`src/rtl/history_reader.sv`:
```
// rtl/history_reader.sv - read-side initiator that streams the shift-history RAM out on a valid/ready port
// Optional build macro HISTORY_READER_REVERSE_EN selects oldest-first readout (N-1 down to 0).
module history_reader #(
    parameter int DATA_WIDTH = 8,
    parameter int DEPTH      = 8,
    parameter int ADDR_WIDTH = 3
) (
    input  logic                  clock,
    input  logic                  reset,
    input  logic                  start,
    input  logic [ADDR_WIDTH:0]   count,
    output logic                  busy,
    output logic                  ram_en,
    output logic                  ram_we,
    output logic [ADDR_WIDTH-1:0] ram_addr,
    input  logic [DATA_WIDTH-1:0] ram_do,
    output logic                  out_valid,
    input  logic                  out_ready,
    output logic [DATA_WIDTH-1:0] out_data,
    output logic                  out_last,
    output logic                  done
);

`ifdef HISTORY_READER_REVERSE_EN
    localparam bit REVERSE = 1'b1;
`else
    localparam bit REVERSE = 1'b0;
`endif

    localparam logic [ADDR_WIDTH:0] DEPTH_C = (ADDR_WIDTH + 1)'(DEPTH);
    localparam logic [ADDR_WIDTH:0] ONE_C   = (ADDR_WIDTH + 1)'(1);

    typedef enum logic [1:0] {IDLE, ISSUE, WAIT, PRESENT} state_t;

    state_t                state, state_d;
    logic                  busy_d, ram_en_d, out_valid_d, out_last_d, done_d;
    logic [ADDR_WIDTH-1:0] ram_addr_d;
    logic [DATA_WIDTH-1:0] out_data_d;
    logic [ADDR_WIDTH:0]   remaining, remaining_d;
    logic [ADDR_WIDTH:0]   eff_count;
    logic [ADDR_WIDTH-1:0] first_addr, next_addr;
    logic                  accept, handshake;

    // A start coinciding with done is dropped so back-to-back readouts stay separated.
    assign accept    = (state == IDLE) && start && !done;
    assign handshake = (state == PRESENT) && out_valid && out_ready;
    assign ram_we    = 1'b0;

    always_comb begin
        eff_count = count;
        if ((count == '0) || (count > DEPTH_C)) begin
            eff_count = DEPTH_C;
        end
    end

    always_comb begin
        if (REVERSE) begin
            first_addr = ADDR_WIDTH'(eff_count - ONE_C);
            next_addr  = ram_addr - 1'b1;
        end else begin
            first_addr = '0;
            next_addr  = ram_addr + 1'b1;
        end
    end

    always_ff @(posedge clock or negedge reset) begin
        if (!reset) begin
            state <= IDLE;
        end else begin
            state <= state_d;
        end
    end

    always_comb begin
        state_d = state;
        case (state)
            IDLE:    if (accept) state_d = ISSUE;
            ISSUE:   state_d = WAIT;
            WAIT:    state_d = PRESENT;
            PRESENT: if (handshake) state_d = out_last ? IDLE : ISSUE;
            default: state_d = IDLE;
        endcase
    end

    always_comb begin
        busy_d      = busy;
        ram_en_d    = 1'b0;
        ram_addr_d  = ram_addr;
        out_valid_d = out_valid;
        out_data_d  = out_data;
        out_last_d  = out_last;
        done_d      = 1'b0;
        remaining_d = remaining;
        case (state)
            IDLE: begin
                if (accept) begin
                    busy_d      = 1'b1;
                    ram_en_d    = 1'b1;
                    ram_addr_d  = first_addr;
                    remaining_d = eff_count;
                end
            end
            WAIT: begin
                // RAM data is valid exactly in this cycle, one after the enable.
                out_data_d  = ram_do;
                out_valid_d = 1'b1;
                out_last_d  = (remaining == ONE_C);
            end
            PRESENT: begin
                if (handshake) begin
                    out_valid_d = 1'b0;
                    if (out_last) begin
                        out_last_d  = 1'b0;
                        busy_d      = 1'b0;
                        done_d      = 1'b1;
                        remaining_d = '0;
                    end else begin
                        ram_en_d    = 1'b1;
                        ram_addr_d  = next_addr;
                        remaining_d = remaining - ONE_C;
                    end
                end
            end
            default: ;
        endcase
    end

    always_ff @(posedge clock or negedge reset) begin
        if (!reset) begin
            busy      <= 1'b0;
            ram_en    <= 1'b0;
            ram_addr  <= '0;
            out_valid <= 1'b0;
            out_data  <= '0;
            out_last  <= 1'b0;
            done      <= 1'b0;
            remaining <= '0;
        end else begin
            busy      <= busy_d;
            ram_en    <= ram_en_d;
            ram_addr  <= ram_addr_d;
            out_valid <= out_valid_d;
            out_data  <= out_data_d;
            out_last  <= out_last_d;
            done      <= done_d;
            remaining <= remaining_d;
        end
    end

endmodule

```
`config.mk`:
```
export PLATFORM = ihp-sg13g2
export DESIGN_NAME = history_reader
export DESIGN_NICKNAME = d
export VERILOG_FILES = /design/src/rtl/history_reader.sv
export SDC_FILE = /design/constraint.sdc
export NUM_CORES = 1
export LEC_CHECK = 0
export ABC_AREA = 1
export BUFFER_PORTS_ARGS = -buffer_cell sg13g2_buf_2
export CORE_AREA = 20 20 83 86
export DETAILED_ROUTE_END_ITERATION = 16
export DIE_AREA = 0 0 103 106
export HOLD_SLACK_MARGIN = 0.03
export PLACE_DENSITY = 0.87
export SYNTH_ARGS = -nofsm -noshare
export SYNTH_HDL_FRONTEND = slang
export SYNTH_SLANG_ARGS = --single-unit
```
`constraint.sdc`:
```
create_clock -name clock -period 1.1 [get_ports clock]
set_input_delay 0.165 -clock clock [delete_from_list [all_inputs] [get_ports clock]]
set_output_delay 0.165 -clock clock [all_outputs]
set_load 0.1 [all_outputs]
```
==> results of run 1 <==
-- critical path, cell delays in order (launching register included) --
cell and delay, ns:
dfrbpq_1 0.24, nand2_2 0.12, nor2_2 0.09, nor2b_2 0.05, nor2b_2 0.10, buf_1 0.14, nand2_1 0.07, nand2_1 0.04
-- area by class of cell --
class / instances / area [sq um] / area share, %
Sequential cell: 22 / 1080 / 47.4
Inverter: 10 / 54.4 / 2.39
Tie cell: 1 / 7.26 / 0.318
Clock buffer: 5 / 45.4 / 1.99
Timing Repair Buffer: 40 / 348 / 15.3
Clock inverter: 2 / 10.9 / 0.478
Multi-Input combinational cell: 77 / 733 / 32.2
-- routing by layer --
layer   GRT usage, %  part of all wire [%]  wire, microns  up-vias
Metal4             0                   4.5            162        0
Metal5             0                     0              0        -
Metal2          15.2                    63           2280      406
Metal1             -                     -              -      463
Metal3          5.66                    32           1150       33
-- through the flow --
step | total power [W] | cells | cell area [sq um] | hold slack [ns]
global placement | 0.00299 | 147 | 2200 | 0.270
finish | 0.00327 | 157 | 2280 | 0.155
floorplan | 0.00272 | 112 | 1890 | 0.262
global route | 0.00341 | 157 | 2280 | 0.136
detailed placement | 0.00302 | 147 | 2200 | 0.284
CTS | 0.00328 | 154 | 2260 | 0.149
-- path summary, 6_finish.rpt --
check	startpoint	endpoint	slack, ns
max in group asynchronous	reset	ram_en$_DFF_PN0_	0.63
min reg2reg	busy$_DFFE_PN0P_	busy$_DFFE_PN0P_	0.30
max	state[1]$_DFFE_PN0P_	remaining[2]$_DFFE_PN0P_	0.14
max reg2reg	state[1]$_DFFE_PN0P_	remaining[2]$_DFFE_PN0P_	0.14
min in group asynchronous	reset	out_data[1]$_DFFE_PN0P_	0.17
min	ram_do[1]	out_data[1]$_DFFE_PN0P_	0.15
-- logic make-up (layout without fill, tap and decap cells) --
kind of cell	Yosys count	count (layout)	share of synthesized area, %
compound gates	10	10	5.00
mux	8	8	7.69
xor+xnor	2	2	1.54
flops	22	22	57.1
simple gates	57	57	24.6
other cells	1	1	0.385
buf+inv	12	57	3.65
-- state kept, by name, indices dropped and copies added, names as in the netlist --
name and count:
ram_addr 3, state 2, ram_en 1, done 1, out_last 1, busy 1
out_data 8, remaining 4, out_valid 1
-- cells in the mapped netlist (all sizes together) --
cell type | instances | area (sq um)
nor3 | 1 | 9.07
a22oi | 2 | 21.7
nand4 | 1 | 10.9
nand2b | 1 | 9.07
nand2 | 29 | 218
mux2 | 8 | 145
nand3 | 7 | 63.5
dfrbpq | 22 | 1080
nor2 | 13 | 102
inv | 10 | 54.4
a21oi | 4 | 36.3
xnor2 | 2 | 29.0
tielo | 1 | 7.26
o21ai | 4 | 36.3
nor2b | 5 | 52.6
buf | 2 | 14.5
-- power breakdown --
group	internal, W	switching, W
Combinational	0.000338	0.00106
Clock	0.0000967	0.000174
Sequential	0.00147	0.000130
Total	0.00190	0.00136
-- timing repair --
item                                    in CTS  in global routing
setup buffers                                0                  3
endpoints found under the hold margin        0                  0
endpoints found under the setup margin       0                  3
==> qor.csv, run 1 <==
stage;metric;value;unit
route;wl_per_cell;22.9;microns
yosys;yosysSeqAreaShare;57.1;%
setup_path;rr_worst_depth;7;
power_and_ir_drop;pwr_density_cell;1430;mW/mm^2
status;status;finished clean;
final_layout;area_delta_synth_final;20.8;%
route;final_antenna_net_count;0;
setup_path;crit_fanout;6;
clocking;clkTransAtPathRegs;0.07;ns
route;drt_iter0_drc;121;
yosys;mappedNetlistArea;0.00189;sq mm
setup_path;end_kind;register;
power_and_ir_drop;p_leak;107;nW
floorplan;core_area;0.00377;sq mm
sta;finalSetupTns;0;ns
clocking;cts_root_buf;buf_2;
final_layout;final_util;60.4;%
sta;max_slew_margin;91.1;%
clocking;clk_latency;0.20;ns
sta;setup_slack;0.144;ns
grt;grt_max_degree;9;
floorplan;die_w;103;microns
placed_design;hpwl;2910;microns
setup_path;cp-start-kind;register;
final_layout;antennaDiodeCount;0;
sta;post-route-min-period;0.956;ns
sta;fin_worst_skew;0.0117;ns
final_layout;layout_commonest_cell;buf_2;
yosys;synth_cells;112;
placed_design;pre_cts_ws;0.113;ns
floorplan;die_y;106;microns
route;viasPerCell;5.75;
floorplan;rows;16;
sta;fin_crit_sh;86.9;%
yosys;synth_area_per_cell;16.8;sq um
sta;fmax;1050;MHz
sta;drv_fanout;0;
power_and_ir_drop;peakVddDrop;0.00732;V
setup_path;worstSetupPathType;reg2reg;
sta;tightest_slew;0.222;ns
final_layout;fin_nets;173;
sta;maxSlewViolCount;0;
clocking;cts_buffers;5;
floorplan;initial_utilization;50.0;%
placed_design;globalplace.congestion;0.475;
yosys;synth_cell_type_count;19;
route;wl;3590;microns
sta;setup_violations;0;
placed_design;io_buffers;31;
clocking;cts_tree;built;
clocking;cts_resized;0;
yosys;ys_ff_latch;22;
floorplan;tapCellCount;0;
final_layout;layout_common_cells;buf_2, nand2_1, dfrbpq_1;
clocking;clock-sinks;22;
min_path;hp-class;in2reg;
final_layout;fillerInstances;194;
grt;grt_overflow;0;
clocking;htreeDepth;2;
sta;rsz0062_at_grt;false;
route;drc;0;
setup_path;crit_arrival;1.04;ns
floorplan;num_io_pins;33;
grt;grt_pass1_wl;5740;microns
setup_path;crit_required;1.18;ns
job;maxCapViolCount;0;
grt;grt_pass1_vias;881;
grt;antenna_found_initial;0;
min_path;hold_depth;2;
yosys;synth_fp_nets;128;
final_layout;drive_gt1_share;28.0;%
floorplan;dieArea;0.0109;sq mm
route;vias;902;
clocking;holdBufCountCts;0;
clocking;clockBufferDepth;2;
yosys;ys_warn_count;1;
sta;hold_viol_final;0;
route;dr.pass1.iters;4;
grt;track_usage;4.85;%
Power figures use the tool's default switching activity.
==> inputs of run 2 (changes only) <==
PLACE_DENSITY = 0.79   (was 0.87)
==> run 2 against run 1 <==
Effect of this change:
- maximum frequency shrank 4.6%
- sequential power barely moved
- worst hold slack worse by 0.0025 ns
- clock skew increased by 0.0035 ns
- critical path type unchanged
==> qor.csv, run 2 (synthesis gave the netlist of run 1 again) <==
stage;metric;value;unit
floorplan;num_io_pins;33;
floorplan;initial_utilization;50.0;%
final_layout;ff_latch_area;0.00108;sq mm
power_and_ir_drop;peakVddDrop;0.0114;V
final_layout;multi_input_area;733;sq um
power_and_ir_drop;p_leak;107;nW
grt;globalRoutemetal2Util;14.9;%
sta;fmax;998;MHz
setup_path;end_kind;register;
final_layout;stdcell_count;153;
grt;antenna_found_initial;0;
route;dr.pass1.iters;4;
route;drt_iter0_drc;39;
route;wl_per_cell;23.9;microns
clocking;cts_buffers;5;
setup_path;worstSetupPathType;reg2reg;
placed_design;placed_cells;145;
placed_design;hpwl;3040;microns
clocking;clkTransAtPathRegs;0.07;ns
sta;drv_fanout;0;
clocking;clock-sinks;22;
route;wl;3660;microns
sta;rsz0062_at_grt;false;
final_layout;antennaDiodeCount;0;
sta;fin_hold_ws;0.152;ns
final_layout;largest-register;out_data;
setup_path;slowest_delay;0.24;ns
setup_path;critPathBufInv;1;
clocking;holdBufCountCts;0;
sta;hold_viol_final;0;
status;status;finished clean;
grt;track_usage;5.06;%
min_path;hp-class;in2reg;
route;wl_metal3;1390;microns
setup_path;crit_chain;nand2_2 > nor2_2 > nor2b_2 > nor2b_2 > buf_1 > nand2_1 > nand2_1;
grt;grt_pass1_vias;898;
sta;max_slew_margin;91.0;%
final_layout;layout_common_cells;buf_2, nand2_1, dfrbpq_1;
job;maxCapViolCount;0;
clocking;htreeDepth;2;
final_layout;fin_nets;168;
sta;maxSlewViolCount;0;
setup_path;r2r_slack;0.1;ns
sta;fin_crit_sh;91.1;%
grt;grt_overflow;0;
clocking;clockBufferDepth;2;
floorplan;dieArea;0.0109;sq mm
sta;setup_violations;0;
power_and_ir_drop;pwr_density_cell;1460;mW/mm^2
placed_design;pre_cts_ws;0.150;ns
clocking;cts_root_buf;buf_2;
grt;grt_util_metal3;6.65;%
min_path;hold_depth;2;
route;viasPerCell;5.59;
setup_path;rr_endpoint;remaining[2]$_DFFE_PN0P_;
final_layout;largest_reg_flops;8;
placed_design;globalplace.congestion;0.507;
min_path;hold_end;out_data[3]$_DFFE_PN0P_;
clocking;cts_tree;built;
final_layout;drive_gt1_share;28.8;%
final_layout;fillerInstances;207;
clocking;cts_setup_buffers;0;
setup_path;crit_family;simple AND/OR/NAND/NOR gates;
setup_path;crit_arrival;1.07;ns
floorplan;die_y;106;microns
setup_path;r2r-start;state[1]$_DFFE_PN0P_;
min_path;hp-start;ram_do[3];
floorplan;die_w;103;microns
clocking;clk_latency;0.20;ns
grt;globalRoute.busiestLayer;Metal2;
setup_path;rr_worst_depth;7;
grt;grt_pass1_wl;5940;microns
placed_design;io_buffers;31;
sta;post-route-min-period;1.00;ns
sta;setup_slack;0.0976;ns
floorplan;tapCellCount;0;
final_layout;area_delta_synth_final;19.2;%
floorplan;rows;16;
route;final_antenna_net_count;0;
sta;finalSetupTns;0;ns
final_layout;reg_top3;out_data x8, remaining x4, ram_addr x3;
route;drc;0;
grt;grt_max_degree;9;
route;wl_metal2;2170;microns
sta;tightest_slew;0.225;ns
setup_path;crit_fanout;8;
floorplan;core_area;0.00377;sq mm
grt;use_metal4;0;%
clocking;cts_resized;0;
final_layout;layout_commonest_cell;buf_2;
setup_path;cp-start-kind;register;
setup_path;crit_required;1.17;ns
route;vias;855;
setup_path;cp_slowest_cell;dfrbpq_1;
sta;fin_worst_skew;0.0152;ns
route;wl_metal4;94;microns
run 2: cell types whose count changed in the layout (fill, tap and decap cells not counted):
cell | previous run | this run
buf_1 | 8 | 4
run 2: layout make-up:
cell class | count | area share [%]
multi-input combinational | 77 | 32.6
inverter | 10 | 2.42
clock buffer | 6 | 2.34
sequential | 22 | 48.0
clock inverter | 2 | 0.484
timing repair buffer | 35 | 13.9
tie | 1 | 0.323
run 2: where the power goes:
group          switching (W)  internal [W]  total [W]
combinational        0.00106      0.000333    0.00140
sequential          0.000140       0.00147    0.00161
clock               0.000168      0.000107   0.000275
run 2: per-stage QoR:
stage          util, %  area (sq um)  total power (W)
3_5_place_dp      57.9          2190          0.00304
3_3_place_gp      57.9          2190          0.00300
6_report          59.6          2250          0.00328
5_1_grt           59.6          2250          0.00344
2_1_floorplan        -          1890          0.00272
4_1_cts           59.6          2250          0.00330
run 2: routing by layer:
metal	part of all wire (%)	up-vias
Metal1	-	457
Metal2	59	377
Metal3	38	21
Metal4	2.6	0
Metal5	0	-
run 2: worst max path at each step:
stage                          from                  endpoint  slack [ns]  cells past startpoint
4_1_cts        state[1]$_DFFE_PN0P_  remaining[2]$_DFFE_PN0P_        0.11                      7
2_1_floorplan        done$_DFF_PN0_   ram_addr[0]$_DFFE_PN0P_        0.01                      6
6_report       state[1]$_DFFE_PN0P_  remaining[2]$_DFFE_PN0P_         0.1                      7
3_3_place_gp   state[1]$_DFFE_PN0P_  remaining[2]$_DFFE_PN0P_        0.19                      7
5_1_grt        state[1]$_DFFE_PN0P_  remaining[2]$_DFFE_PN0P_        0.03                      7
3_5_place_dp   state[1]$_DFFE_PN0P_  remaining[2]$_DFFE_PN0P_        0.15                      7
==> inputs of run 3 (changes only) <==
CELL_PAD_IN_SITES_DETAIL_PLACEMENT = 1   (was unset)
CELL_PAD_IN_SITES_GLOBAL_PLACEMENT = 1   (was unset)
CORE_AREA = unset   (was 20 20 83 86)
CORE_MARGIN = 20   (was unset)
CORE_UTILIZATION = 40   (was unset)
DIE_AREA = unset   (was 0 0 103 106)
HOLD_SLACK_MARGIN = unset   (was 0.03)
PLACE_DENSITY = 0.83   (was 0.79)
==> run 3 against run 2 <==
Effect of this change:
- setup slack worse by 0.0090 ns
- maximum frequency fell by 0.89%
- final cell count up 3.3%
==> qor.csv, run 3 (synthesis gave the netlist of run 1 again) <==
stage;metric;value;unit
status;status;finished clean;
clocking;htreeDepth;2;
power_and_ir_drop;peakVddDrop;0.00923;V
final_layout;fin_nets;173;
floorplan;core_area;0.00438;sq mm
route;wl_per_cell;24.1;microns
final_layout;fillerInstances;314;
final_layout;stdcell_count;158;
final_layout;ff_latch_area;0.00108;sq mm
final_layout;antennaDiodeCount;0;
route;wl;3820;microns
final_layout;reg_top3;out_data x8, remaining x4, ram_addr x3;
grt;grt_pass1_vias;922;
clocking;cts_tree;built;
floorplan;dieArea;0.0118;sq mm
floorplan;die_w;109;microns
route;dr.pass1.iters;4;
sta;fin_worst_skew;0.0198;ns
clocking;clk_latency;0.20;ns
power_and_ir_drop;p_leak;125;nW
grt;track_usage;4.78;%
sta;setup_violations;0;
setup_path;crit_fanout;6;
placed_design;hpwl;3160;microns
floorplan;die_y;109;microns
final_layout;layout_commonest_cell;buf_2;
sta;tightest_slew;0.223;ns
clocking;clkTransAtPathRegs;0.08;ns
job;maxCapViolCount;0;
final_layout;largest_reg_flops;8;
final_layout;multi_input_area;733;sq um
route;viasPerCell;5.26;
sta;drv_fanout;0;
final_layout;layout_common_cells;buf_2, nand2_1, dfrbpq_1;
placed_design;pre_cts_ws;0.0791;ns
placed_design;placed_cell_area;0.00220;sq mm
clocking;cts_root_buf;buf_2;
final_layout;fin_area;0.00228;sq mm
route;final_antenna_net_count;0;
route;drc;0;
clocking;clock-sinks;22;
floorplan;num_io_pins;33;
placed_design;placed_cells;147;
sta;maxSlewViolCount;0;
floorplan;tapCellCount;0;
placed_design;globalplace.congestion;0.494;
clocking;cts_buffers;5;
setup_path;r2r_slack;0.09;ns
floorplan;initial_utilization;43.1;%
sta;fin_crit_sh;91.9;%
route;drt_iter0_drc;41;
sta;max_slew_margin;91.1;%
sta;fmax;989;MHz
grt;grt_overflow;0;
route;wl_metal2;2470;microns
placed_design;io_buffers;31;
sta;post-route-min-period;1.01;ns
grt;antenna_found_initial;0;
floorplan;rows;17;
route;wl_metal3;1330;microns
final_layout;drive_gt1_share;27.2;%
route;wl_metal4;13;microns
clocking;clockBufferDepth;2;
setup_path;worstSetupPathType;reg2reg;
setup_path;crit_arrival;1.10;ns
min_path;hp-class;in2reg;
grt;grt_max_degree;9;
power_and_ir_drop;pwr_density_cell;1430;mW/mm^2
route;vias;831;
setup_path;end_kind;register;
grt;grt_pass1_wl;6090;microns
sta;setup_slack;0.0887;ns
final_layout;area_delta_synth_final;21.1;%
sta;hold_viol_final;0;
setup_path;crit_required;1.19;ns
setup_path;cp-start-kind;register;
final_layout;largest-register;out_data;
clocking;cts_resized;0;
## run 3: area by class of cell
cell class	count	share of cell area, %
flip-flops and latches	22	47.3
multi-input cells	77	32.1
repair buffers	40	15.2
inverters	10	2.38
clock buffers	6	2.30
clock inverters	2	0.477
tie cells	1	0.318
## run 3: final timing paths
check | startpoint | depth (start not counted) | endpoint
setup / recovery | state[1]$_DFFE_PN0P_ | 7 | remaining[0]$_DFFE_PN0P_
hold / removal | ram_do[2] | 2 | out_data[2]$_DFFE_PN0P_
setup reg to reg | state[1]$_DFFE_PN0P_ | 7 | remaining[0]$_DFFE_PN0P_
hold reg to reg | busy$_DFFE_PN0P_ | 2 | busy$_DFFE_PN0P_
max in group asynchronous | reset | 2 | out_data[1]$_DFFE_PN0P_
min in group asynchronous | reset | 1 | remaining[1]$_DFFE_PN0P_
## run 3: worst max-delay path, cell delays in order (launching register included)
cell and delay, ns:
dfrbpq_1 0.25, nand2_2 0.12, nor2_2 0.10, nor2b_2 0.06
nor2b_2 0.11, buf_1 0.14, nor2_1 0.05, a21oi_1 0.07
## run 3: power by group
group	internal [W]	switching, W
sequential	0.00147	0.000133
clock	0.000106	0.000169
combinational	0.000338	0.00106
## run 3: through the flow
stage | TNS [ns] | total power [W] | util, % | hold slack [ns]
after CTS | 0 | 0.00331 | 51.7 | 0.145
after global routing | -0.0257 | 0.00342 | 52.2 | 0.130
after floorplan | 0 | 0.00272 | - | 0.262
after global placement | 0 | 0.00300 | 50.2 | 0.270
final | 0 | 0.00327 | 52.2 | 0.157
after detailed placement | 0 | 0.00303 | 50.2 | 0.286
## run 3: what timing repair did
item	4_1_cts	5_1_grt
hold buffers	0	0
setup buffers	0	3
setup endpoints to repair	0	4
## run 3: per-layer routing
layer	up-vias	global-route usage, %	part of all wire (%)
Metal3	2	5.91	35
Metal5	-	0	0
Metal4	0	0	0.34
Metal2	365	14.4	65
Metal1	464	-	-
